This run uses the ASAP7 PDK with modified .lib files. The gates' delay, capacitance and power values were changed, so the results differ from those of the original ASAP7. The other PDK files (.lef, .gds, wire RC) are unchanged.

File: src/rtl/uart_pkg.sv
// Shared definitions for the UART transmit FIFO: launch FSM encoding and size defaults.
package uart_pkg;

    localparam int BITLEN_DEF = 8;
    localparam int DEPTH_DEF  = 16;

    typedef enum logic [1:0] {
        ST_IDLE      = 2'd0,
        ST_WAIT_BUSY = 2'd1,
        ST_WAIT_DONE = 2'd2
    } tx_state_e;

endpackage

File: src/rtl/sync_fifo.sv
// Circular-buffer FIFO with registered level, full/empty status and a sticky overflow flag.
// DEPTH must be a power of two (>= 2) so the pointers wrap by plain binary overflow.
module sync_fifo
    import uart_pkg::*;
#(
    parameter int BITLEN = BITLEN_DEF,
    parameter int DEPTH  = DEPTH_DEF,
    localparam int AW    = $clog2(DEPTH),
    localparam int LW    = AW + 1
) (
    input  logic              clk,
    input  logic              rstb,
    input  logic [BITLEN-1:0] wr_data,
    input  logic              wr_en,
    input  logic              rd_en,
    input  logic              ovf_clr,
    output logic [BITLEN-1:0] rd_data,
    output logic              full,
    output logic              empty,
    output logic [LW-1:0]     level,
    output logic              overflow
);

    logic [BITLEN-1:0] mem_q [DEPTH];
    logic [AW-1:0]     wr_ptr_q, wr_ptr_d;
    logic [AW-1:0]     rd_ptr_q, rd_ptr_d;
    logic [LW-1:0]     level_q, level_d;
    logic              ovf_q, ovf_d;
    logic              push, pop;

    assign full     = (level_q == LW'(DEPTH));
    assign empty    = (level_q == '0);
    assign level    = level_q;
    assign overflow = ovf_q;
    assign rd_data  = mem_q[rd_ptr_q];

    // A write while full is dropped even if a pop frees a slot this cycle.
    assign push = wr_en & ~full;
    assign pop  = rd_en & ~empty;

    always_comb begin
        wr_ptr_d = wr_ptr_q;
        rd_ptr_d = rd_ptr_q;
        level_d  = level_q;
        ovf_d    = ovf_q;
        if (push) begin
            wr_ptr_d = wr_ptr_q + AW'(1);
        end
        if (pop) begin
            rd_ptr_d = rd_ptr_q + AW'(1);
        end
        case ({push, pop})
            2'b10:   level_d = level_q + LW'(1);
            2'b01:   level_d = level_q - LW'(1);
            default: level_d = level_q;
        endcase
        if (wr_en && full) begin
            ovf_d = 1'b1;
        end else if (ovf_clr) begin
            ovf_d = 1'b0;
        end
    end

    always_ff @(posedge clk or negedge rstb) begin
        if (!rstb) begin
            wr_ptr_q <= '0;
            rd_ptr_q <= '0;
            level_q  <= '0;
            ovf_q    <= 1'b0;
        end else begin
            wr_ptr_q <= wr_ptr_d;
            rd_ptr_q <= rd_ptr_d;
            level_q  <= level_d;
            ovf_q    <= ovf_d;
        end
    end

    // Storage has no reset so it maps onto distributed RAM.
    always_ff @(posedge clk) begin
        if (push) begin
            mem_q[wr_ptr_q] <= wr_data;
        end
    end

endmodule

File: src/rtl/uart_tx_fifo.sv
// Transmit FIFO in front of a UART transmitter: queues words and launches them one at a
// time, holding tx_data steady until the transmitter has finished the frame.
module uart_tx_fifo
    import uart_pkg::*;
#(
    parameter int BITLEN = BITLEN_DEF,
    parameter int DEPTH  = DEPTH_DEF
) (
    input  logic                   clk,
    input  logic                   rstb,
    input  logic [BITLEN-1:0]      wr_data,
    input  logic                   wr_en,
    input  logic                   ovf_clr,
    input  logic                   tx_busy,
    output logic [BITLEN-1:0]      tx_data,
    output logic                   tx_data_ready,
    output logic                   full,
    output logic                   empty,
    output logic [$clog2(DEPTH):0] level,
    output logic                   overflow
);

    logic [1:0]        rst_sync_q;
    logic              rst_int_n;
    tx_state_e         state_q, state_d;
    logic [BITLEN-1:0] tx_data_q, tx_data_d;
    logic              rdy_q, rdy_d;
    logic              pop;
    logic [BITLEN-1:0] head;

    // Reset asserts immediately but releases two edges after rstb rises.
    always_ff @(posedge clk or negedge rstb) begin
        if (!rstb) begin
            rst_sync_q <= 2'b00;
        end else begin
            rst_sync_q <= {rst_sync_q[0], 1'b1};
        end
    end

    assign rst_int_n = rst_sync_q[1];

    sync_fifo #(
        .BITLEN (BITLEN),
        .DEPTH  (DEPTH)
    ) u_fifo (
        .clk      (clk),
        .rstb     (rst_int_n),
        .wr_data  (wr_data),
        .wr_en    (wr_en),
        .rd_en    (pop),
        .ovf_clr  (ovf_clr),
        .rd_data  (head),
        .full     (full),
        .empty    (empty),
        .level    (level),
        .overflow (overflow)
    );

    always_comb begin
        state_d   = state_q;
        tx_data_d = tx_data_q;
        rdy_d     = 1'b0;
        pop       = 1'b0;
        case (state_q)
            ST_IDLE: begin
                if (!empty) begin
                    pop       = 1'b1;
                    tx_data_d = head;
                    rdy_d     = 1'b1;
                    state_d   = ST_WAIT_BUSY;
                end
            end
            ST_WAIT_BUSY: begin
                if (tx_busy) begin
                    state_d = ST_WAIT_DONE;
                end
            end
            ST_WAIT_DONE: begin
                if (!tx_busy) begin
                    state_d = ST_IDLE;
                end
            end
            default: state_d = ST_IDLE;
        endcase
    end

    always_ff @(posedge clk or negedge rst_int_n) begin
        if (!rst_int_n) begin
            state_q   <= ST_IDLE;
            tx_data_q <= '0;
            rdy_q     <= 1'b0;
        end else begin
            state_q   <= state_d;
            tx_data_q <= tx_data_d;
            rdy_q     <= rdy_d;
        end
    end

    assign tx_data       = tx_data_q;
    assign tx_data_ready = rdy_q;

endmodule

File: config.mk
export PLATFORM = asap7
export DESIGN_NAME = uart_tx_fifo
export DESIGN_NICKNAME = d
export VERILOG_FILES = /design/src/rtl/uart_pkg.sv /design/src/rtl/sync_fifo.sv /design/src/rtl/uart_tx_fifo.sv
export SDC_FILE = /design/constraint.sdc
export NUM_CORES = 1
export LEC_CHECK = 0
export BUFFER_PORTS_ARGS = -buffer_cell BUFx4_ASAP7_75t_R
export CORE_ASPECT_RATIO = 1.2
export CORE_MARGIN = 1
export CORE_UTILIZATION = 55
export CORNER = WC
export DETAILED_ROUTE_END_ITERATION = 7
export PLACE_DENSITY = 0.87
export SLEW_MARGIN = 0
export SYNTH_ARGS = -nofsm -noshare
export SYNTH_HDL_FRONTEND = slang
export SYNTH_SLANG_ARGS = --single-unit
export WC_NLDM_LIB_FILES = /design/modified/asap7sc7p5t_AO_RVT_SS_nldm_211120.lib /design/modified/asap7sc7p5t_INVBUF_RVT_SS_nldm_220122.lib /design/modified/asap7sc7p5t_OA_RVT_SS_nldm_211120.lib /design/modified/asap7sc7p5t_SIMPLE_RVT_SS_nldm_211120.lib /design/modified/asap7sc7p5t_SEQ_RVT_SS_nldm_220123.lib
File: constraint.sdc
# times in ps, capacitances in fF
create_clock -name clk -period 820 [get_ports clk]
set_input_delay 0 -clock clk [delete_from_list [all_inputs] [get_ports clk]]
set_output_delay 0 -clock clk [all_outputs]
set_load 5 [all_outputs]
File: asap7_excerpts/config.mk
# Excerpt of asap7/config.mk
# A value set with ?= is a default, which the design's own settings replace.
export DONT_USE_CELLS          = *x1p*_ASAP7* *xp*_ASAP7*
export DONT_USE_CELLS          += SDF* ICG*
export PLACE_DENSITY ?= 0.60
export MIN_ROUTING_LAYER       ?= M2
export MIN_CLK_ROUTING_LAYER   ?= M4
export MAX_ROUTING_LAYER       ?= M7
File: asap7_excerpts/tech.lef
# Excerpt of asap7/lef/asap7_tech_1x_201209.lef
LAYER M1
  TYPE ROUTING ;
  DIRECTION VERTICAL ;
  PITCH 0.036 ;
  WIDTH 0.018 ;
END M1
LAYER M2
  TYPE ROUTING ;
  DIRECTION HORIZONTAL ;
  WIDTH 0.018 ;
  PITCH 0.045 0.036 ;
END M2
LAYER M3
  TYPE ROUTING ;
  DIRECTION VERTICAL ;
  PITCH 0.036 ;
  WIDTH 0.018 ;
END M3
LAYER M4
  TYPE ROUTING ;
  DIRECTION HORIZONTAL ;
  PITCH 0.048 ;
  WIDTH 0.024 ;
END M4
LAYER M5
  TYPE ROUTING ;
  DIRECTION VERTICAL ;
  PITCH 0.048 ;
  WIDTH 0.024 ;
END M5
LAYER M6
  TYPE ROUTING ;
  DIRECTION HORIZONTAL ;
  PITCH 0.064 ;
  WIDTH 0.032 ;
END M6
LAYER M7
  TYPE ROUTING ;
  DIRECTION VERTICAL ;
  PITCH 0.064 ;
  WIDTH 0.032 ;
  TYPE ROUTING ;
  DIRECTION VERTICAL ;
END M7
# Excerpt of asap7/lef/asap7sc7p5t_28_R_1x_220121a.lef
SITE asap7sc7p5t
  CLASS CORE ;
  SIZE 0.054 BY 0.270 ;
END asap7sc7p5t
File: asap7_excerpts/setRC.tcl
# Excerpt of asap7/setRC.tcl
# kohm/um and fF/um, for estimates until the routed wires are extracted.
set_layer_rc -layer M2 -resistance 4.62311E-02 -capacitance 1.84542E-01
set_layer_rc -layer M3 -resistance 3.63251E-02 -capacitance 1.53955E-01
set_layer_rc -layer M4 -resistance 2.03083E-02 -capacitance 1.89434E-01
set_layer_rc -layer M5 -resistance 1.93005E-02 -capacitance 1.71593E-01
set_layer_rc -layer M6 -resistance 1.18619E-02 -capacitance 1.76146E-01
set_layer_rc -layer M7 -resistance 1.25311E-02 -capacitance 1.47030E-01
set_wire_rc -signal -resistance 3.23151E-02 -capacitance 1.73323E-01
set_wire_rc -clock -resistance 5.13971E-02 -capacitance 1.44549E-01
File: asap7_excerpts/modified/cells.lib
/* Modified .lib (not the original ASAP7 values) */
/* Excerpt of the modified library that the flow read. It holds, for a selection of cell families,
   the type with the most instances after synthesis of the first run. Some cells of the worst setup
   path after synthesis of the first run are included. Some of that path's arcs have their delay
   table, with only the index points near the path's slews and loads. Where several tables fit an
   arc's edges, the slowest sets its delay; tables that set no delay on this path are left out.
   Further tables are examples, with their first few index points only. All files have the units and
   conditions of the first. Everything else is left out. */
/* /design/modified/asap7sc7p5t_AO_RVT_SS_nldm_211120.lib (modified) */
library (asap7sc7p5t_AO_RVT_SS_nldm_211120) {
  delay_model : table_lookup;
  capacitive_load_unit (1,ff);
  leakage_power_unit : "1pW";
  time_unit : "1ps";
  voltage_unit : "1V";
  nom_voltage : 0.63;
  lu_table_template (delay_template_7x7_x1) {
    variable_1 : input_net_transition;
    variable_2 : total_output_net_capacitance;
  }
  power_lut_template (power_template_7x7_x1) {
    variable_1 : input_transition_time;
    variable_2 : total_output_net_capacitance;
  }
  cell (AO21x1_ASAP7_75t_R) {
    area : 0.08748;
    leakage_power () {
      value : 2138.06;
    }
    pin (Y) {
      direction : output;
      function : "(A1 * A2) + (B)";
      internal_power () {
        related_pin : "B";
        when : "(!A1 * !A2)";
        rise_power (power_template_7x7_x1) {
          index_1 ("5, 10, 20");
          index_2 ("0.72, 1.44, 2.88");
          values ( \
            "0.0553202, 0.0571349, 0.0585218", \
            "0.0537177, 0.0556027, 0.0571206", \
            "0.0507715, 0.0524393, 0.0543278" \
          );
        }
      }
    }
    pin (A1) {
      direction : input;
      capacitance : 0.421895;
    }
    pin (A2) {
      direction : input;
      capacitance : 0.433167;
    }
    pin (B) {
      direction : input;
      capacitance : 0.433896;
    }
  }
  cell (AO32x1_ASAP7_75t_R) {
    area : 0.11664;
    pin (Y) {
      direction : output;
      function : "(A1 * A2 * A3) + (B1 * B2)";
      timing () {
        related_pin : "B1";
        timing_sense : positive_unate;
        timing_type : combinational;
        when : "(A1 * A2 * !A3 * B2)";
        cell_rise (delay_template_7x7_x1) {
          index_1 ("10, 20, 40, 80");
          index_2 ("0.72, 1.44");
          values ( \
            "61.6947, 72.8569", \
            "67.5088, 78.4552", \
            "78.965, 89.8972", \
            "97.6189, 108.998" \
          );
        }
      }
    }
    pin (A1) {
      direction : input;
      capacitance : 0.382922;
    }
    pin (A2) {
      direction : input;
      capacitance : 0.31394;
    }
    pin (A3) {
      direction : input;
      capacitance : 0.353546;
    }
    pin (B1) {
      direction : input;
      capacitance : 0.340621;
    }
    pin (B2) {
      direction : input;
      capacitance : 0.305937;
    }
  }
}
/* /design/modified/asap7sc7p5t_INVBUF_RVT_SS_nldm_220122.lib (modified) */
library (asap7sc7p5t_INVBUF_RVT_SS_nldm_211120) {
  lu_table_template (delay_template_7x7_x1) {
    variable_1 : input_net_transition;
    variable_2 : total_output_net_capacitance;
  }
  power_lut_template (power_template_7x7_x1) {
    variable_1 : input_transition_time;
    variable_2 : total_output_net_capacitance;
  }
  cell (BUFx2_ASAP7_75t_R) {
    area : 0.0729;
    leakage_power () {
      value : 2281.94;
    }
    pin (Y) {
      direction : output;
      function : "A";
      internal_power () {
        related_pin : "A";
        rise_power (power_template_7x7_x1) {
          index_1 ("5, 10, 20");
          index_2 ("1.44, 2.88");
          values ( \
            "0.117763, 0.123127", \
            "0.116135, 0.121319", \
            "0.112553, 0.116946" \
          );
        }
      }
    }
    pin (A) {
      direction : input;
      capacitance : 0.420395;
    }
  }
  cell (BUFx3_ASAP7_75t_R) {
    area : 0.08748;
    pin (Y) {
      direction : output;
      function : "A";
      timing () {
        related_pin : "A";
        timing_sense : positive_unate;
        timing_type : combinational;
        cell_fall (delay_template_7x7_x1) {
          index_1 ("20, 40");
          index_2 ("2.88, 5.76");
          values ( \
            "40.8411, 47.7391", \
            "49.292, 56.216" \
          );
        }
      }
    }
    pin (A) {
      direction : input;
      capacitance : 0.487797;
    }
  }
  cell (INVx1_ASAP7_75t_R) {
    area : 0.04374;
    leakage_power () {
      value : 1612.32;
    }
    pin (Y) {
      direction : output;
      function : "!A";
    }
    pin (A) {
      direction : input;
      capacitance : 0.532465;
    }
  }
  cell (INVx2_ASAP7_75t_R) {
    area : 0.05832;
    pin (Y) {
      direction : output;
      function : "!A";
      timing () {
        related_pin : "A";
        timing_sense : negative_unate;
        timing_type : combinational;
        cell_fall (delay_template_7x7_x1) {
          index_1 ("20, 40");
          index_2 ("2.88, 5.76, 11.52, 23.04");
          values ( \
            "18.6434, 26.4304, 41.8831, 72.8241", \
            "25.3442, 34.9762, 50.5373, 81.5347" \
          );
        }
      }
    }
    pin (A) {
      direction : input;
      capacitance : 1.02061;
    }
  }
}
/* /design/modified/asap7sc7p5t_OA_RVT_SS_nldm_211120.lib (modified) */
library (asap7sc7p5t_OA_RVT_SS_nldm_211120) {
  lu_table_template (delay_template_7x7_x1) {
    variable_1 : input_net_transition;
    variable_2 : total_output_net_capacitance;
  }
  cell (OA211x2_ASAP7_75t_R) {
    area : 0.11664;
    leakage_power () {
      value : 5881.17;
    }
    pin (Y) {
      direction : output;
      function : "(A1 * B * C) + (A2 * B * C)";
    }
    pin (A1) {
      direction : input;
      capacitance : 0.443468;
    }
    pin (A2) {
      direction : input;
      capacitance : 0.471775;
    }
    pin (B) {
      direction : input;
      capacitance : 0.357643;
    }
    pin (C) {
      direction : input;
      capacitance : 0.367653;
    }
  }
  cell (OA21x2_ASAP7_75t_R) {
    area : 0.10206;
    pin (Y) {
      direction : output;
      function : "(A1 * B) + (A2 * B)";
      timing () {
        related_pin : "B";
        timing_sense : positive_unate;
        timing_type : combinational;
        when : "(A1 * !A2)";
        cell_fall (delay_template_7x7_x1) {
          index_1 ("40, 80");
          index_2 ("1.44, 2.88, 5.76");
          values ( \
            "67.1729, 75.3334, 89.4301", \
            "85.5515, 94.2048, 108.575" \
          );
        }
      }
    }
    pin (A1) {
      direction : input;
      capacitance : 0.502745;
    }
    pin (A2) {
      direction : input;
      capacitance : 0.532066;
    }
    pin (B) {
      direction : input;
      capacitance : 0.520976;
    }
  }
}
/* /design/modified/asap7sc7p5t_SIMPLE_RVT_SS_nldm_211120.lib (modified) */
library (asap7sc7p5t_SIMPLE_RVT_SS_nldm_211120) {
  lu_table_template (delay_template_7x7_x1) {
    variable_1 : input_net_transition;
    variable_2 : total_output_net_capacitance;
  }
  cell (AND2x2_ASAP7_75t_R) {
    area : 0.08748;
    leakage_power () {
      value : 4516.92;
    }
    pin (Y) {
      direction : output;
      function : "(A * B)";
    }
    pin (A) {
      direction : input;
      capacitance : 0.398271;
    }
    pin (B) {
      direction : input;
      capacitance : 0.436445;
    }
  }
  cell (AND4x1_ASAP7_75t_R) {
    area : 0.10206;
    pin (Y) {
      direction : output;
      function : "(A * B * C * D)";
      timing () {
        related_pin : "C";
        timing_sense : positive_unate;
        timing_type : combinational;
        cell_rise (delay_template_7x7_x1) {
          index_1 ("40, 80, 160, 320");
          index_2 ("0.72, 1.44");
          values ( \
            "85.7527, 96.905", \
            "97.3191, 108.781", \
            "115.582, 127.483", \
            "143.186, 156.051" \
          );
        }
      }
    }
    pin (A) {
      direction : input;
      capacitance : 0.492224;
    }
    pin (B) {
      direction : input;
      capacitance : 0.454737;
    }
    pin (C) {
      direction : input;
      capacitance : 0.451505;
    }
    pin (D) {
      direction : input;
      capacitance : 0.468568;
    }
  }
  cell (FAx1_ASAP7_75t_R) {
    area : 0.20412;
    leakage_power () {
      value : 7386.36;
    }
    pin (CON) {
      direction : output;
      function : "(!A * !B) + (!A * !CI) + (!B * !CI)";
      timing () {
        related_pin : "CI";
        timing_sense : negative_unate;
        timing_type : combinational;
        when : "(!A * B)";
        cell_rise (delay_template_7x7_x1) {
          index_1 ("20, 40");
          index_2 ("0.72, 1.44");
          values ( \
            "52.8213, 68.5354", \
            "62.9623, 78.4418" \
          );
        }
      }
    }
    pin (SN) {
      direction : output;
      function : "(A * B * !CI) + (A * !B * CI) + (!A * B * CI) + (!A * !B * !CI)";
    }
    pin (A) {
      direction : input;
      capacitance : 1.86638;
    }
    pin (B) {
      direction : input;
      capacitance : 2.04214;
    }
    pin (CI) {
      direction : input;
      capacitance : 1.54967;
    }
  }
  cell (NAND2x1_ASAP7_75t_R) {
    area : 0.08748;
    leakage_power () {
      value : 1856.22;
    }
    pin (Y) {
      direction : output;
      function : "(!A) + (!B)";
      timing () {
        related_pin : "A";
        timing_sense : negative_unate;
        timing_type : combinational;
        cell_rise (delay_template_7x7_x1) {
          index_1 ("5, 10, 20");
          index_2 ("0.72, 1.44, 2.88");
          values ( \
            "25.8145, 33.9999, 50.0259", \
            "28.65, 36.9057, 52.9982", \
            "34.751, 42.9566, 59.0495" \
          );
        }
      }
    }
    pin (A) {
      direction : input;
      capacitance : 0.684425;
    }
    pin (B) {
      direction : input;
      capacitance : 0.684089;
    }
  }
  cell (NOR2x1_ASAP7_75t_R) {
    area : 0.08748;
    leakage_power () {
      value : 3137.87;
    }
    pin (Y) {
      direction : output;
      function : "(!A * !B)";
      timing () {
        related_pin : "A";
        timing_sense : negative_unate;
        timing_type : combinational;
        cell_rise (delay_template_7x7_x1) {
          index_1 ("5, 10");
          index_2 ("0.72, 1.44, 2.88");
          values ( \
            "19.2437, 25.6608, 38.355", \
            "21.496, 27.9607, 40.7071" \
          );
        }
      }
    }
    pin (A) {
      direction : input;
      capacitance : 0.996617;
    }
    pin (B) {
      direction : input;
      capacitance : 1.01299;
    }
  }
  cell (OR3x1_ASAP7_75t_R) {
    area : 0.08748;
    leakage_power () {
      value : 2499.62;
    }
    pin (Y) {
      direction : output;
      function : "(A) + (B) + (C)";
      timing () {
        related_pin : "A";
        timing_sense : positive_unate;
        timing_type : combinational;
        cell_rise (delay_template_7x7_x1) {
          index_1 ("5, 10, 20");
          index_2 ("0.72, 1.44, 2.88");
          values ( \
            "28.8762, 36.1915, 50.2094", \
            "31.494, 38.8453, 52.9291", \
            "36.7146, 44.0269, 57.9507" \
          );
        }
      }
    }
    pin (A) {
      direction : input;
      capacitance : 0.450327;
    }
    pin (B) {
      direction : input;
      capacitance : 0.41894;
    }
    pin (C) {
      direction : input;
      capacitance : 0.419368;
    }
  }
  cell (TIEHIx1_ASAP7_75t_R) {
    area : 0.04374;
    leakage_power () {
      value : 1.43322;
    }
    pin (H) {
      direction : output;
      function : "1";
    }
  }
  cell (XNOR2x2_ASAP7_75t_R) {
    area : 0.16038;
    leakage_power () {
      value : 7642.31;
    }
    pin (Y) {
      direction : output;
      function : "(A * B) + (!A * !B)";
      timing () {
        related_pin : "B";
        timing_sense : positive_unate;
        timing_type : combinational;
        when : "A";
        cell_rise (delay_template_7x7_x1) {
          index_1 ("40, 80");
          index_2 ("1.44, 2.88");
          values ( \
            "50.8836, 57.7261", \
            "63.6606, 70.6588" \
          );
        }
      }
    }
    pin (A) {
      direction : input;
      capacitance : 0.830016;
    }
    pin (B) {
      direction : input;
      capacitance : 0.790088;
    }
  }
}
/* /design/modified/asap7sc7p5t_SEQ_RVT_SS_nldm_220123.lib (modified) */
library (asap7sc7p5t_SEQ_RVT_SS_nldm_220123) {
  lu_table_template (delay_template_7x7) {
    variable_1 : input_net_transition;
    variable_2 : total_output_net_capacitance;
  }
  power_lut_template (passive_power_template_7x1) {
    variable_1 : input_transition_time;
  }
  cell (DFFASRHQNx1_ASAP7_75t_R) {
    area : 0.37908;
    pin (QN) {
      direction : output;
      function : "IQN";
      timing () {
        related_pin : "CLK";
        timing_sense : non_unate;
        timing_type : rising_edge;
        cell_rise (delay_template_7x7) {
          index_1 ("5, 10");
          index_2 ("1.44, 2.88");
          values ( \
            "111.946, 130.013", \
            "114.434, 132.495" \
          );
        }
      }
    }
    pin (CLK) {
      direction : input;
      capacitance : 0.403603;
    }
    pin (D) {
      direction : input;
      capacitance : 0.490864;
    }
    pin (RESETN) {
      direction : input;
      capacitance : 0.654743;
    }
    pin (SETN) {
      direction : input;
      capacitance : 0.954561;
    }
    ff (IQN,IQNN) {
      clear : "!SETN";
      clocked_on : "CLK";
      next_state : "!D";
      preset : "!RESETN";
    }
  }
  cell (DFFHQNx1_ASAP7_75t_R) {
    area : 0.2916;
    leakage_power () {
      value : 4470.5;
    }
    pin (QN) {
      direction : output;
      function : "IQN";
    }
    pin (CLK) {
      direction : input;
      capacitance : 0.415373;
      internal_power () {
        when : "(!D * !QN)";
        fall_power (passive_power_template_7x1) {
          index_1 ("5, 10");
          values ( \
            "0.270781, 0.269519" \
          );
        }
      }
    }
    pin (D) {
      direction : input;
      capacitance : 0.487995;
    }
    ff (IQN,IQNN) {
      clocked_on : "CLK";
      next_state : "!D";
    }
  }
}
# results with the modified .lib
# Cells and area after synthesis of the first run, for the excerpt's cell types
# synth_cell_usage
cell	count	total_area_um2
AO21x1	183	16.009
BUFx2	156	11.372
NOR2x1	130	11.372
DFFHQNx1	128	37.325
AND2x2	58	5.074
INVx1	46	2.012
DFFASRHQNx1	27	10.235
BUFx3	24	2.100
NAND2x1	19	1.662
OA211x2	15	1.750
XNOR2x2	10	1.604
AND4x1	7	0.714
OR3x1	7	0.612
OA21x2	5	0.510
AO32x1	4	0.467
FAx1	1	0.204
INVx2	1	0.058
TIEHIx1	1	0.044
types not in the excerpt (13)	84	12.233
total	906	115.357

# Cell delays on the worst setup path before layout of the first run
# Ideal clock, no wire load.
# synth_path_start
kind	register to register
launch_clk_at_ps	0.0
# synth_path_arcs
cell	arc	edges	in_slew_ps	fanout	load_fF	cell_delay_ps	out_arrival_ps
DFFASRHQNx1	CLK->QN	rise->rise	0.0	5	2.75	126.0	126.0
AND4x1	C->Y	rise->rise	80.9	1	0.93	100.9	226.8
BUFx6f	A->Y	rise->rise	46.8	7	3.60	42.9	269.8
AO21x1	A2->Y	rise->rise	19.7	1	0.42	48.2	318.0
BUFx2	A->Y	rise->rise	26.5	6	3.20	46.9	364.9
INVx2	A->Y	rise->fall	35.2	10	7.78	38.4	403.3
OA21x2	B->Y	fall->fall	48.5	1	0.49	65.6	468.9
BUFx3	A->Y	fall->fall	23.8	6	3.69	44.4	513.3
FAx1	CI->CON	fall->rise	24.4	3	1.41	70.0	583.3
AND3x1	C->Y	rise->rise	144.0	1	0.34	88.6	671.9
AO32x1	B1->Y	rise->rise	30.6	1	0.79	74.7	746.5
XNOR2x2	B->Y	rise->rise	42.3	1	0.49	47.1	793.6
# synth_path_end
arrival_time_ps	793.6
t_required_ps	772.9
setup_slack_ps	-20.8

# results with the modified .lib
==> flow_summary.ini, run 1 <==
[min_path]
hp-class = in -> reg
hold_start = wr_data[0]
worstHoldEndpoint = u_fifo.mem_q[9][0]$_DFFE_PP_
hold_depth = 5

[critical_path]
reg2reg_slack_ps = 56
critPathRequiredTime_ps = 953
crit_slowest_cell = AND5x2
cpPeakStageDelay_ps = 160
crit_chain = AND4x1 -> BUFx3 -> AOI21x1 -> BUFx6f -> AND5x2 -> BUFx3 -> NOR2x1 -> AO21x1
worst_r2r_path_depth = 8
worstSetupStartpointType = flip-flop
r2r-start = u_fifo.level[1]$_DFFE_PN0P_
path_class = reg -> reg
cp_common_cell = BUFx3
rr_endpoint = u_fifo.mem_q[9][5]$_DFFE_PP_
cp.arrival_ps = 896
cp-end-kind = flip-flop
path_max_fanout = 12

[synthesis]
synth-xor-area-share_pct = 1.53
synth_area_um2 = 115
yosysWarnings = 1
synth-compound-area-share_pct = 21.1
ys_ff_latch = 155
synth_comb_area_leader = compound AO/OA/AOI/OAI gates
async_reset_ff_share_pct = 17.4
syn-instance-count = 906
synth_fa_ha_area_share_pct = 0.177
avgSynthCellArea_um2 = 0.127
ys_seq_area_share_pct = 41.2
ys.flop_type = DFFHQNx1
synth_cell_types = 31
synthSimpleGateAreaFrac_pct = 20.3

[die]
ios = 30
coreArea_um2 = 206
start_util_pct = 55.9
die_area_um2 = 272
die_height_um = 17.9
row_count = 58
die_x_um = 15.2

[timing]
slew_viol_final = 0
tightest_slew_ps = 249
clock-skew-final_ps = 9.06
fin_setup_tns_ps = 0
post-route-min-period_ps = 764
finalSetupViolations = 0
hold_viol_final = 0
rsz0062_at_grt = false
slew_headroom_pct = 22.1
min_period_over_period_pct = 93.2
fin_ws_ps = 56.1
fmax_ghz = 1.31

[clock_network]
clkSlewWorstSetupHoldPaths_ps = 28
clk_path_buf_depth = 2
clkLatencyLatePin_ps = 146
cts_made_buffers = 17
cts_resized = 0
clock_sinks = 155
cts_tree = built
cts_root_buf = BUFx4
htreeDepth = 4

[drt]
routedWlPerCell_um = 1.99
wl_m2_um = 688
antenna_left = 0
route.m4.wl_um = 212
drcViolationCount = 0
drt_pass1_iterations = 4
highest_layer = M5
wl_um = 1940
vias = 6852
drt_iter0_drc = 248
wl_m3_um = 1010
routed_via_density = 7.03

[finish]
num-fill-cells = 942
final_cells = 974
fin_util_pct = 57.2
drive_above_1_share_pct = 26.6
antennaDiodeCount = 0
areaGrowthSynthToFinish_pct = 2.33
fin_nets = 859

[pwr]
p_clk_share_pct = 19.4
total_power_mw = 0.805
power_density_nw_per_um2 = 6820
p_switching_mw = 0.325
leakagePower_nw = 1940
p_seq_share_pct = 34.5
ir_worst_vdd_mv = 2.11
comb_power_share_pct = 46.1
p_int_mw = 0.478
swShare_pct = 40.4

[global_routing]
grt_pass1_wl_um = 3060
globalRouteTotalUtil_pct = 8.83
grt_max_degree = 53
grt_overflow = 0
grt_pass1_vias = 6260

[placement]
post-dp-hpwl_um = 1240
gp_congestion = 0.555
placedCellCount = 903
io_buffers = 29
dp_slack_ps = 50.1

[status]
outcome = finished, final reports clean

[run]
drv_cap = 0
==> timing repair <==
action,CTS,global route
hold endpoints to repair,133,0
hold buffers,34,0
setup buffers,0,5
setup endpoints to repair,0,1
==> kinds of logic after synthesis <==
group                      after synthesis
adders and majority gates                1
and+or+nand+nor                        248
other                                    1
buffers and inverters                  245
DFF                                    155
xor gates and xnor gates                11
AOI/OAI and AO/OA                      245
==> power groups by stage <==
stage          registers (mW)  logic [mW]  clock network, mW
6_report                0.277       0.371              0.156
2_1_floorplan           0.265       0.406                  0
5_1_grt                 0.283       0.390              0.163
3_3_place_gp            0.279       0.358                  0
3_5_place_dp            0.279       0.363                  0
4_1_cts                 0.277       0.368              0.157
==> Yosys cell counts, drive strengths merged, types with 8 or more instances <==
cell type	instances	share of area, %
NAND2	19	1.4
AND2	58	4.4
AO221	15	1.9
NOR2	130	9.9
DFFASRHQN	27	8.9
XNOR2	10	1.4
AOI22	8	1.0
OA211	15	1.5
BUF	198	14
AO21	183	14
DFFHQN	128	32
AND5	8	2.0
INV	47	1.8
AND3	14	1.1
==> stage by stage <==
| stage | cell area, µm² | hold slack, ps |
|---|---|---|
| finish | 118 | 7.89 |
| global route | 118 | 1.89 |
| CTS | 118 | 3.43 |
| detailed placement | 109 | -5.44 |
| global placement | 109 | -5.65 |
| floorplan | 117 | -37.9 |
==> metal layers <==
| layer | vias to the layer above | track usage (%) |
|---|---|---|
| M7 | - | 0 |
| M6 | 0 | 0 |
| M5 | 0 | 2.11 |
| M4 | 35 | 2.40 |
| M3 | 384 | 18.6 |
| M2 | 3725 | 19.9 |
| M1 | 2708 | - |
==> flip-flops by register name, summed over array words and instances, names as in the netlist <==
signal and cells:
tx_data 8, u_fifo.wr_ptr_q 4, u_fifo.overflow 1, state_q 2
u_fifo.rd_ptr_q 4, rst_sync_q 2, tx_data_ready 1, u_fifo.level 5
u_fifo.mem_q 128
==> cells in the final DEF (no fill, tap or decap), types with 3 or more instances in the layout <==
master / instances
BUFx4: 30
OR2x2: 5
BUFx10: 16
XNOR2x2: 10
TIEHIx1: 28
AOI21x1: 3
AND2x2: 58
OA21x2: 5
BUFx3: 25
NAND2x1: 19
AO21x1: 183
DFFHQNx1: 128
AOI22x1: 8
AND5x2: 8
OR3x1: 7
INVx2: 4
BUFx2: 34
OA211x2: 15
NOR2x1: 130
BUFx6f: 5
OAI22x1: 7
AOI211x1: 3
INVx1: 44
AND3x1: 14
AND4x1: 7
AO221x1: 15
INVx4: 3
BUFx12f: 7
DFFASRHQNx1: 27
AO32x1: 4
==> worst max-delay path: cells and delay by family (launching register included) <==
family	cells	cell delay, ps
flip-flops	1	135
AO/OA/AOI/OAI	2	155
AND/OR/NAND/NOR	3	260
buffers and inverters	3	196
==> worst max-delay path by stage <==
stage | cells after the start | endpoint | slack (ps) | start
finish | 8 | u_fifo.mem_q[9][5]$_DFFE_PP_ | 56 | u_fifo.level[1]$_DFFE_PN0P_
global route | 8 | u_fifo.mem_q[9][3]$_DFFE_PP_ | 37 | u_fifo.level[1]$_DFFE_PN0P_
CTS | 7 | u_fifo.mem_q[1][7]$_DFFE_PP_ | 32 | u_fifo.level[1]$_DFFE_PN0P_
detailed placement | 7 | u_fifo.mem_q[1][7]$_DFFE_PP_ | 50 | u_fifo.level[1]$_DFFE_PN0P_
global placement | 7 | u_fifo.mem_q[1][7]$_DFFE_PP_ | 62 | u_fifo.level[1]$_DFFE_PN0P_
floorplan | 11 | u_fifo.level[4]$_DFFE_PN0P_ | 4 | u_fifo.level[2]$_DFFE_PN0P_
==> area by class of cell <==
class                           instances  area [µm²]  share of cell area, %
Clock buffer                           27        5.61                   4.76
Sequential cell                       155        47.6                   40.3
Timing Repair Buffer                   91        8.06                   6.83
Clock inverter                          5       0.365                  0.309
Inverter                               47        2.13                   1.80
Tap cell                              116        3.38                   2.87
Multi-Input combinational cell        505        49.7                   42.1
Tie cell                               28        1.22                   1.04
No activity file was read; power rests on OpenSTA's default activity.
==> run 2: changes to the inputs <==
Settings changed: CORE_UTILIZATION 55 to 32, PLACE_DENSITY 0.87 to 0.61.
# results with the modified .lib
==> run 2 against run 1 <==
Against the previous run: register-to-register slack worse by 17 ps; wire length up 7.7%; sequential power about the same; setup slack worse by 17 ps; cell count up 3.2%; critical path depth unchanged; die area up 62%; global-route usage down 2.9 points; combinational power about the same; largest power group unchanged.
==> flow_summary.ini, run 2 (same netlist as run 1, synthesis figures left out) <==
[drt]
vias = 6736
wl_um = 2090
antenna_left = 0
routed_via_density = 6.70
drcViolationCount = 0
drt_pass1_iterations = 5
routedWlPerCell_um = 2.08
drt_iter0_drc = 140

[die]
start_util_pct = 32.5
die_area_um2 = 441
die_height_um = 22.8
die_x_um = 19.3
row_count = 76
coreArea_um2 = 355
ios = 30

[critical_path]
critPathRequiredTime_ps = 924
path_max_fanout = 6
cp-end-kind = flip-flop
path_class = reg -> reg
cp.arrival_ps = 886
worstSetupStartpointType = flip-flop

[run]
drv_cap = 0

[clock_network]
clock_sinks = 155
cts_tree = built
cts_made_buffers = 17
clk_path_buf_depth = 2
clkSlewWorstSetupHoldPaths_ps = 29
htreeDepth = 4
cts_root_buf = BUFx4
cts_setup_buffers = 0
clkLatencyLatePin_ps = 146

[global_routing]
grt_pass1_vias = 5942
grt_max_degree = 36
grt_pass1_wl_um = 3210
grt_overflow = 0
globalRouteTotalUtil_pct = 5.88

[finish]
areaGrowthSynthToFinish_pct = 2.17
final_common_cell = AO21x1
antennaDiodeCount = 0
final_cell_mix = AO21x1 (183), NOR2x1 (130), DFFHQNx1 (128)
largest_reg_flops = 128
fin_nets = 855
drive_above_1_share_pct = 26.1
fin_area_um2 = 118
regMostFlops = u_fifo.mem_q

[pwr]
power_density_nw_per_um2 = 6680
ir_worst_vdd_mv = 1.67
p_switching_mw = 0.324
total_power_mw = 0.787
swShare_pct = 41.2
p_int_mw = 0.461
leakagePower_nw = 1910
p_clk_share_pct = 18.0
comb_power_share_pct = 46.7
p_seq_share_pct = 35.2

[placement]
io_buffers = 29
placed_cell_area_um2 = 110
post-dp-hpwl_um = 1320
gp_congestion = 0.534

[timing]
finalSetupViolations = 0
tightest_slew_ps = 274
slew_headroom_pct = 14.3
post-route-min-period_ps = 781
fin_setup_tns_ps = 0
hold_viol_final = 0
rsz0062_at_grt = false
min_period_over_period_pct = 95.3
slew_viol_final = 0
clock-skew-final_ps = 9.68
fmax_ghz = 1.28

[status]
outcome = finished, final reports clean

[min_path]
hp-class = in -> reg
-- run 2: cell count changes in the layout (fill, tap and decap cells not counted) --
cell / change
BUFx6f: -3
INVx4: +1
BUFx3: -4
INVx5: +2
BUFx12f: -4
BUFx4f: +2
BUFx2: +2
INVx2: -1
-- run 2: what timing repair did --
item,4_1_cts,5_1_grt
hold buffers,35,1
gates resized for setup,0,0
hold endpoints to repair,133,1
-- run 2: path summary, 6_finish.rpt --
| path | start | end | slack [ps] | depth (start not counted) |
|---|---|---|---|---|
| max | u_fifo.level[0]$_DFFE_PN0P_ | u_fifo.level[4]$_DFFE_PN0P_ | 39 | 8 |
| min | wr_data[0] | u_fifo.mem_q[9][0]$_DFFE_PP_ | 5 | 5 |
| max reg2reg | u_fifo.level[0]$_DFFE_PN0P_ | u_fifo.level[4]$_DFFE_PN0P_ | 39 | 8 |
| min reg2reg | rst_sync_q[0]$_DFF_PN0_ | rst_sync_q[1]$_DFF_PN0_ | 91 | 1 |
| max in group asynchronous | rst_sync_q[1]$_DFF_PN0_ | tx_data[0]$_DFFE_PN0P_ | 619 | 1 |
| min in group asynchronous | rstb | rst_sync_q[1]$_DFF_PN0_ | 11 | 7 |
-- run 2: through the flow --
step           instances  setup WS [ps]  utilization (%)  hold WS (ps)
2_1_floorplan        933           4.29                -         -37.9
3_3_place_gp         938           60.8             31.0         -5.44
3_5_place_dp         938           48.1             31.0         -5.30
4_1_cts             1004           40.1             33.2          2.85
5_1_grt             1005           18.6             33.2          3.94
6_report            1005           38.8             33.2          5.35
-- run 2: worst max-delay path, stage by stage (launching register included) --
cell and delay [ps]:
DFFASRHQNx1 139, AND4x1 107, AO21x1 92, INVx4 21
OA21x2 71, FAx1 94, AND3x1 95, AO32x1 73
XNOR2x2 48
-- run 2: metal layers --
metal / up-vias / wire length (µm) / global-route usage, %
M1: 2699 / - / -
M2: 3745 / 919 / 14.5
M3: 271 / 1000 / 11.6
M4: 21 / 148 / 1.46
M5: 0 / 20 / 1.08
M6: 0 / 0 / 0
M7: - / 0 / 0
-- run 2: cell type report --
type,instances,area [µm²]
tie,28,1.22
clock inverter,7,0.598
clock buffer,24,4.65
sequential,155,47.6
inverter,47,2.13
tap,152,4.43
multi-input combinational,505,49.7
timing repair buffer,87,7.57
fill,1612,237
-- run 2: power by group through the flow --
stage                     Clock (mW)  Sequential, mW  Combinational (mW)
after floorplan                    0           0.265               0.406
after global placement             0           0.281               0.363
after detailed placement           0           0.281               0.365
after CTS                      0.144           0.278               0.369
after global routing           0.150           0.284               0.392
final                          0.142           0.277               0.368
==> run 3: changes to the inputs <==
==> constraint.sdc (replaced) <==
# times in ps, capacitances in fF
create_clock -name clk -period 820 [get_ports clk]
set_input_delay 41 -clock clk [delete_from_list [all_inputs] [get_ports clk]]
set_output_delay 41 -clock clk [all_outputs]
set_load 5 [all_outputs]
# results with the modified .lib
==> run 3 against run 2 <==
Against the previous run: combinational power hardly changed; count of clock-buffer cells in the layout stayed put; sequential share of layout area is 0.51 points higher; critical path type unchanged; largest power group unchanged.
==> flow_summary.ini, run 3 (same netlist as run 1, synthesis figures left out) <==
[timing]
slew_headroom_pct = 14.7
fin_setup_tns_ps = 0
rsz0062_at_grt = false
fmax_ghz = 1.28
slew_viol_final = 0
tightest_slew_ps = 273
finalSetupViolations = 0
min_period_over_period_pct = 95.4
clock-skew-final_ps = 9.41
worst_hold_slack_ps = 5.29
hold_viol_final = 0
post-route-min-period_ps = 782

[critical_path]
cp.arrival_ps = 887
cpPeakStageDelay_ps = 139
reg2reg_slack_ps = 38
rr_endpoint = u_fifo.level[4]$_DFFE_PN0P_
r2r-start = u_fifo.level[0]$_DFFE_PN0P_
cp-end-kind = flip-flop
critPathRequiredTime_ps = 925
path_max_fanout = 6
worstSetupStartpointType = flip-flop
path_class = reg -> reg
crit_slowest_cell = DFFASRHQNx1
crit_chain = AND4x1 -> AO21x1 -> INVx4 -> OA21x2 -> FAx1 -> AND3x1 -> AO32x1 -> XNOR2x2
worst_r2r_path_depth = 8

[die]
start_util_pct = 32.5
die_x_um = 19.3
coreArea_um2 = 355
die_area_um2 = 441
row_count = 76
ios = 30
die_height_um = 22.8

[finish]
fin_nets = 835
regMostFlops = u_fifo.mem_q
fin_area_um2 = 116
areaGrowthSynthToFinish_pct = 0.910
largest_reg_flops = 128
antennaDiodeCount = 0
final_common_cell = AO21x1
final_cell_mix = AO21x1 (183), NOR2x1 (130), DFFHQNx1 (128)
drive_above_1_share_pct = 24.4

[clock_network]
htreeDepth = 4
clock_sinks = 155
clkSlewWorstSetupHoldPaths_ps = 29
cts_tree = built
clk_path_buf_depth = 2
cts_resized = 0
clkLatencyLatePin_ps = 146
cts_root_buf = BUFx4
cts_made_buffers = 17

[placement]
post-dp-hpwl_um = 1320
gp_congestion = 0.534
io_buffers = 29
placed_cell_area_um2 = 110

[global_routing]
grt_max_degree = 36
grt_pass1_vias = 5844
grt_pass1_wl_um = 3140
grt_overflow = 0
globalRouteTotalUtil_pct = 5.74

[drt]
drcViolationCount = 0
drt_pass1_iterations = 3
antenna_left = 0
drt_iter0_drc = 138
routed_via_density = 6.75
routedWlPerCell_um = 2.08
vias = 6652
wl_um = 2050

[pwr]
comb_power_share_pct = 46.6
p_seq_share_pct = 35.3
ir_worst_vdd_mv = 1.68
p_int_mw = 0.460
power_density_nw_per_um2 = 6750
swShare_pct = 41.2
p_clk_share_pct = 18.1
leakagePower_nw = 1890
total_power_mw = 0.786
p_switching_mw = 0.324

[status]
outcome = finished, final reports clean

[run]
drv_cap = 0

[min_path]
hp-class = in -> reg
hold_start = wr_data[5]
hold_depth = 2
worstHoldEndpoint = u_fifo.mem_q[10][5]$_DFFE_PP_
## run 3: cell count changes in the layout (fill, tap and decap cells not counted), sizes merged
cell,before,now
BUF,111,91
## run 3: critical path, delay by kind of cell (launching register included)
kind | cells | cell delay (ps)
flip-flops | 1 | 139
AO/OA/AOI/OAI | 3 | 236
AND/OR/NAND/NOR | 2 | 203
adder cells (fa/ha/maj) | 1 | 94
buffers and inverters | 1 | 21
XOR/XNOR | 1 | 48
## run 3: power groups by stage
stage                     Combinational (mW)  Sequential (mW)  Clock, mW
after global placement                 0.363            0.281          0
after detailed placement               0.365            0.281          0
after global routing                   0.390            0.284      0.150
final                                  0.366            0.277      0.142
after floorplan                        0.406            0.265          0
after CTS                              0.368            0.278      0.144
## run 3: layout make-up
class                           instances  area (µm²)
Clock buffer                           24        4.65
Tap cell                              152        4.43
Multi-Input combinational cell        505        49.7
Fill cell                            1602         238
Tie cell                               28        1.22
Inverter                               47        2.13
Timing Repair Buffer                   67        6.11
Clock inverter                          7       0.598
Sequential cell                       155        47.6
## run 3: how the worst max path moves through the flow
stage                                startpoint                          end  depth (start not counted)
floorplan           u_fifo.level[2]$_DFFE_PN0P_  u_fifo.level[4]$_DFFE_PN0P_                         11
finish              u_fifo.level[0]$_DFFE_PN0P_  u_fifo.level[4]$_DFFE_PN0P_                          8
global placement    u_fifo.level[0]$_DFFE_PN0P_  u_fifo.level[4]$_DFFE_PN0P_                          8
CTS                 u_fifo.level[0]$_DFFE_PN0P_  u_fifo.level[4]$_DFFE_PN0P_                          8
detailed placement  u_fifo.level[0]$_DFFE_PN0P_  u_fifo.level[4]$_DFFE_PN0P_                          8
global route        u_fifo.level[0]$_DFFE_PN0P_  u_fifo.level[4]$_DFFE_PN0P_                          8
## run 3: repair_timing
action	4_1_cts	5_1_grt
setup buffers	0	0
endpoints found under the hold margin	24	9
hold buffers	13	3
## run 3: metal layers
metal	up-vias	routed length (µm)	global-route usage (%)
M3	268	968	11.1
M7	-	0	0
M2	3703	919	14.3
M5	0	20	1.08
M4	22	139	1.45
M6	0	0	0
M1	2659	-	-
## run 3: metrics by stage
step	setup WS, ps	utilization (%)	cells
4_1_cts	40.1	32.8	982
3_5_place_dp	48.1	31.0	938
5_1_grt	18.2	32.8	985
2_1_floorplan	4.29	-	933
3_3_place_gp	60.8	31.0	938
6_report	37.9	32.8	985
